## config.mk

```make
export PLATFORM = ihp-sg13g2
export DESIGN_NAME = int_ctrl_arb
export DESIGN_NICKNAME = d
export VERILOG_FILES = /design/src/rtl/int_ctrl_arb.sv
export SDC_FILE = /design/constraint.sdc
export NUM_CORES = 1
export LEC_CHECK = 0
export BUFFER_PORTS_ARGS = -buffer_cell sg13g2_buf_2
export CORE_AREA = 18 18 81 84
export DETAILED_ROUTE_END_ITERATION = 6
export DIE_AREA = 0 0 99 102
export PLACE_DENSITY = 0.47
export SLEW_MARGIN = 20
export SYNTH_ARGS = -nofsm -noshare
export SYNTH_HDL_FRONTEND = slang
export SYNTH_SLANG_ARGS = --single-unit
```

## constraint.sdc

```tcl
create_clock -name clk -period 1.94 [get_ports clk]
set_clock_uncertainty 0.05 [all_clocks]
set_input_delay 0.582 -clock clk [delete_from_list [all_inputs] [get_ports clk]]
set_output_delay 0.582 -clock clk [all_outputs]
set_load 0.05 [all_outputs]
```

## src/rtl/int_ctrl_arb.sv

```systemverilog
// Interrupt controller: synchronises and latches interrupt sources, arbitrates by
// fixed priority and merges the winning request with the EX-stage exception.
module int_ctrl_arb #(
  parameter int                           NUM_SRC     = 3,
  parameter int                           CAUSE_W     = 5,
  parameter logic [NUM_SRC*CAUSE_W-1:0]   CAUSE_TABLE = {5'd7, 5'd3, 5'd11},
  parameter logic [NUM_SRC-1:0]           EDGE_MASK   = '0,
  parameter int                           SYNC_STAGES = 2
) (
  input  logic               clk,
  input  logic               rst_n,
  input  logic [NUM_SRC-1:0] irq_i,
  input  logic [NUM_SRC-1:0] irq_en_i,
  input  logic               glb_en_i,
  input  logic               inst_valid_i,
  input  logic               ex_exception_flag_i,
  input  logic [CAUSE_W-1:0] ex_exception_cause_i,
  input  logic               trap_taken_i,
  input  logic               trap_ret_i,
  output logic               ex_exception_flag_o,
  output logic [CAUSE_W-1:0] ex_exception_cause_o,
  output logic [NUM_SRC-1:0] int_pending_o,
  output logic               in_service_o
);

  localparam int IDX_W = (NUM_SRC > 1) ? $clog2(NUM_SRC) : 1;

  typedef enum logic [1:0] {IDLE, REQ, SERVICE} state_t;

  state_t             state;
  logic [IDX_W-1:0]   lat_idx;
  logic [CAUSE_W-1:0] lat_cause;
  logic [NUM_SRC-1:0] irq_s;
  logic [NUM_SRC-1:0] irq_prev;
  logic [NUM_SRC-1:0] edge_pend;
  logic [NUM_SRC-1:0] edge_clr;
  logic [NUM_SRC-1:0] pend;
  logic [NUM_SRC-1:0] eligible;
  logic               any_elig;
  logic [IDX_W-1:0]   win_idx;
  logic [CAUSE_W-1:0] win_cause;
  logic               req;

  generate
    if (SYNC_STAGES == 0) begin : g_nosync
      assign irq_s = irq_i;
    end else begin : g_sync
      logic [NUM_SRC-1:0] sync_q [SYNC_STAGES];
      always_ff @(posedge clk or negedge rst_n) begin
        if (!rst_n) begin
          for (int i = 0; i < SYNC_STAGES; i++) sync_q[i] <= '0;
        end else begin
          sync_q[0] <= irq_i;
          for (int i = 1; i < SYNC_STAGES; i++) sync_q[i] <= sync_q[i-1];
        end
      end
      assign irq_s = sync_q[SYNC_STAGES-1];
    end
  endgenerate

  // An edge-latched bit is only released once its own interrupt has been taken.
  always_comb begin
    edge_clr = '0;
    for (int k = 0; k < NUM_SRC; k++)
      edge_clr[k] = (state == REQ) && trap_taken_i && (lat_idx == IDX_W'(k));
  end

  always_ff @(posedge clk or negedge rst_n) begin
    if (!rst_n) begin
      irq_prev  <= '0;
      edge_pend <= '0;
    end else begin
      irq_prev <= irq_s;
      for (int k = 0; k < NUM_SRC; k++) begin
        if (EDGE_MASK[k])
          edge_pend[k] <= (irq_s[k] & ~irq_prev[k]) | (edge_pend[k] & ~edge_clr[k]);
        else
          edge_pend[k] <= 1'b0;
      end
    end
  end

  assign pend     = (EDGE_MASK & edge_pend) | (~EDGE_MASK & irq_s);
  assign eligible = pend & irq_en_i & {NUM_SRC{glb_en_i}};
  assign any_elig = |eligible;

  always_comb begin
    win_idx = '0;
    for (int k = NUM_SRC - 1; k >= 0; k--)
      if (eligible[k]) win_idx = IDX_W'(k);
  end

  assign win_cause = CAUSE_TABLE[int'(win_idx) * CAUSE_W +: CAUSE_W];

  // A coincident trap_taken beats withdraw and re-arbitration.
  always_ff @(posedge clk or negedge rst_n) begin
    if (!rst_n) begin
      state     <= IDLE;
      lat_idx   <= '0;
      lat_cause <= '0;
    end else begin
      case (state)
        IDLE: begin
          if (any_elig) begin
            lat_idx   <= win_idx;
            lat_cause <= win_cause;
            state     <= REQ;
          end
        end
        REQ: begin
          if (trap_taken_i) begin
            state <= SERVICE;
          end else if (!any_elig) begin
            state <= IDLE;
          end else if (win_idx != lat_idx) begin
            lat_idx   <= win_idx;
            lat_cause <= win_cause;
          end
        end
        SERVICE: begin
          if (trap_ret_i) state <= IDLE;
        end
        default: state <= IDLE;
      endcase
    end
  end

  assign req                  = (state == REQ);
  assign ex_exception_flag_o  = rst_n & inst_valid_i & (ex_exception_flag_i | req);
  assign ex_exception_cause_o = !rst_n ? '0 : (req ? lat_cause : ex_exception_cause_i);
  assign int_pending_o        = pend & {NUM_SRC{rst_n}};
  assign in_service_o         = (state == SERVICE);

endmodule

```

==> impl_results.md <==
* Fin Setup TNS at 0 ns
* Tmin final at 1.68 ns
* Setup Crit Path Kind: in2out
* Worst slew pin tran at 0.215 ns
* I/O Buffers at 27
* Max-fanout violation count at 0
* Part of the power in the clock network at 15.3%
* Dominant synthesized flop cell: dfrbpq_1
* Hold Buf Count CTS at 0
* Max-slew headroom at 91.4%
* Worst Hold Path Cells at 0
* Worst R2R Start: irq_s[1]
* Status: finished, final reports clean
* Initial core utilization at 26.7%
* Syn Nets at 81
* Largest area contributor in the netlist: dfrbpq_1
* Logic pwr share at 18.2%
* Internal at 0.417 mW
* GRT overflow at 0
* Crit Reg-Reg Endpoint: lat_idx[1]
* Tapcells at 0
* Vias/cell at 5.17
* Root buf cell: buf_2
* Hold endpoint: irq_s[2]
* Switching Share at 21.6%
* Initial antenna violation count at 0
* Routed Metal3 length at 1.03 mm
* R2r setup slk at 0.91 ns
* Core Footprint at 4010 um^2
* RD Place Congestion at 0.483
* Routed WL per cell at 23.1 um
* Most frequent cell after synthesis: dfrbpq_1
* Setup Buffers After CTS at 0
* Num ports at 28
* Syn Inst Count at 63
* Drc violations at 0
* Metal2 WL at 1.18 mm
* F_max at 595 MHz
* P_sw at 0.115 mW
* Mapped Area at 1070 um^2
* Register share of total power at 66.5%
* Synth top area cells: dfrbpq_1 55%, mux2_1 6.8%, and2_1 5.1%
* Number of distinct library cells after synthesis at 19
* Share of cells above drive strength 1 at 36.5%
* DRT iter0 DRCs at 47
* Yosys warns at 1
* Hold path start: g_sync.sync_q[5]
* Share of the synthesized area in the top cell type at 54.8%
* Detail Route Antenna Nets at 0
* Routed WL at 2.21 mm
* CP Capture Type: output port
* Htree depth at 1
* Number of instances in the placed design at 93
* Die W at 99 um
* Crit path required time at 1.31 ns
* Clock Sinks at 12
* First-pass GRT wire length at 3.43 mm
* Seq/Total Area, Yosys at 54.8%
* Count of final hold-check violations at 0
* HP Class: reg2reg
* Final worst-path cycle share at 86.7%
* CP Launch Type: input pin
* Largest net degree at the start of global routing at 9
* Diode count at 0
* Mean Syn Cell Area at 17.0 um^2
* RSZ-0062 raised after global routing: false
* P&R area growth vs syn at 27.6%
* Rows at 17
* #FFs+latches synth at 12
* DP HPWL at 1.83 mm
* PostCTS Resize Cnt at 0
* Die ar. at 10100 um^2
* Synth cell count leaders: 12 x dfrbpq_1, 6 x and2_1, 5 x inv_1, 5 x nand2_1
* CTS tree: built
* Clock-pin slew on the worst setup and hold paths at 0.07 ns
* Num CTS Buffers at 3
* Die H at 102 um
* P_leak at 169 nW
* Max FO, Critical Path at 8
* Final number of setup-violating endpoints at 0
* Slew Limit Fails at 0
* PwrDens at 389 nW/um^2
* Metal4 Wirelength at 7 um
* Reg2reg path depth at 5
* Overall Power at 0.532 mW
* Fin Hold WS at 0.152 ns
* All-Layer GR Usage at 3.30%
* Clock buffer depth at 2
* Vias in the first global route at 528
* Via count at 496
* Worst EP arrival at 1.05 ns
* Max_cap viols at 0
* Clock Latency Late Sink at 0.17 ns
* Non-Filler Instances at 96
* Peak VDD IR at 3.21 mV
* Final nets at 116
* Drt first pass iters at 4
[per-layer routing]
metal	track usage, %	vias up	part of all wire (%)
Metal5	0	-	0
Metal4	0	0	0.32
Metal2	7.52	207	53
Metal3	5.80	2	46
Metal1	-	287	-
[placed cells by master, fill, tap and decap left out, drive strengths merged]
| cell type | instances |
|---|---|
| buf | 33 |
| dfrbpq | 12 |
| nand2 | 8 |
| and2 | 6 |
| inv | 5 |
| nor2 | 5 |
| mux2 | 4 |
| o21ai | 4 |
| a21oi | 4 |
| nand2b | 3 |
| nor2b | 3 |
| nor4 | 2 |
| nand3 | 2 |
| and3 | 1 |
| a22oi | 1 |
| nor3 | 1 |
| nand3b | 1 |
| or2 | 1 |
[sequential cells by signal, indices dropped and copies added, names as in the netlist]
register       flops
g_sync.sync_q      3
state              2
lat_cause          2
irq_s              3
lat_idx            2
[worst max path at each step]
stage | startpoint | end | slack [ns] | depth (start not counted)
final | rst_n | int_pending_o[0] | 0.26 | 4
after global routing | state[0] | ex_exception_cause_o[0] | 0.12 | 5
after CTS | state[0] | ex_exception_cause_o[3] | 0.23 | 4
after detailed placement | rst_n | int_pending_o[2] | 0.25 | 4
after global placement | rst_n | int_pending_o[0] | 0.26 | 4
after floorplan | ex_exception_cause_i[0] | ex_exception_cause_o[0] | 0.35 | 2
[power by group through the flow]
| stage | clock network, mW | logic (mW) | registers [mW] |
|---|---|---|---|
| after floorplan | 0 | 0.0633 | 0.357 |
| after global placement | 0 | 0.0980 | 0.359 |
| final | 0.0812 | 0.0969 | 0.354 |
| after CTS | 0.0850 | 0.0982 | 0.354 |
| after global routing | 0.0962 | 0.106 | 0.355 |
| after detailed placement | 0 | 0.0980 | 0.360 |
[through the flow]
stage	setup WS, ns	area [um^2]	utilization (%)
floorplan	0.350	1070	-
global placement	0.256	1340	33.4
detailed placement	0.250	1340	33.4
CTS	0.235	1370	34.1
global route	0.124	1370	34.1
finish	0.258	1370	34.1
[critical path: stages]
cell    delay (ns)
buf_2         0.10
buf_2         0.13
and2_1        0.10
buf_2         0.14
[final cells by class]
class | instances | area [um^2]
multi-input combinational | 46 | 457
inverter | 5 | 27.2
sequential | 12 | 588
timing repair buffer | 30 | 269
clock buffer | 3 | 27.2
fill | 276 | 2640
[cells by family after synthesis]
logic type,after synthesis,synth area share [%]
AOI/OAI and AO/OA,9,7.78
buffers and inverters,5,2.54
DFF,12,54.8
muxes,4,6.77
and+or+nand+nor,33,28.1
Note: power is estimated with default switching activity, not from simulation.
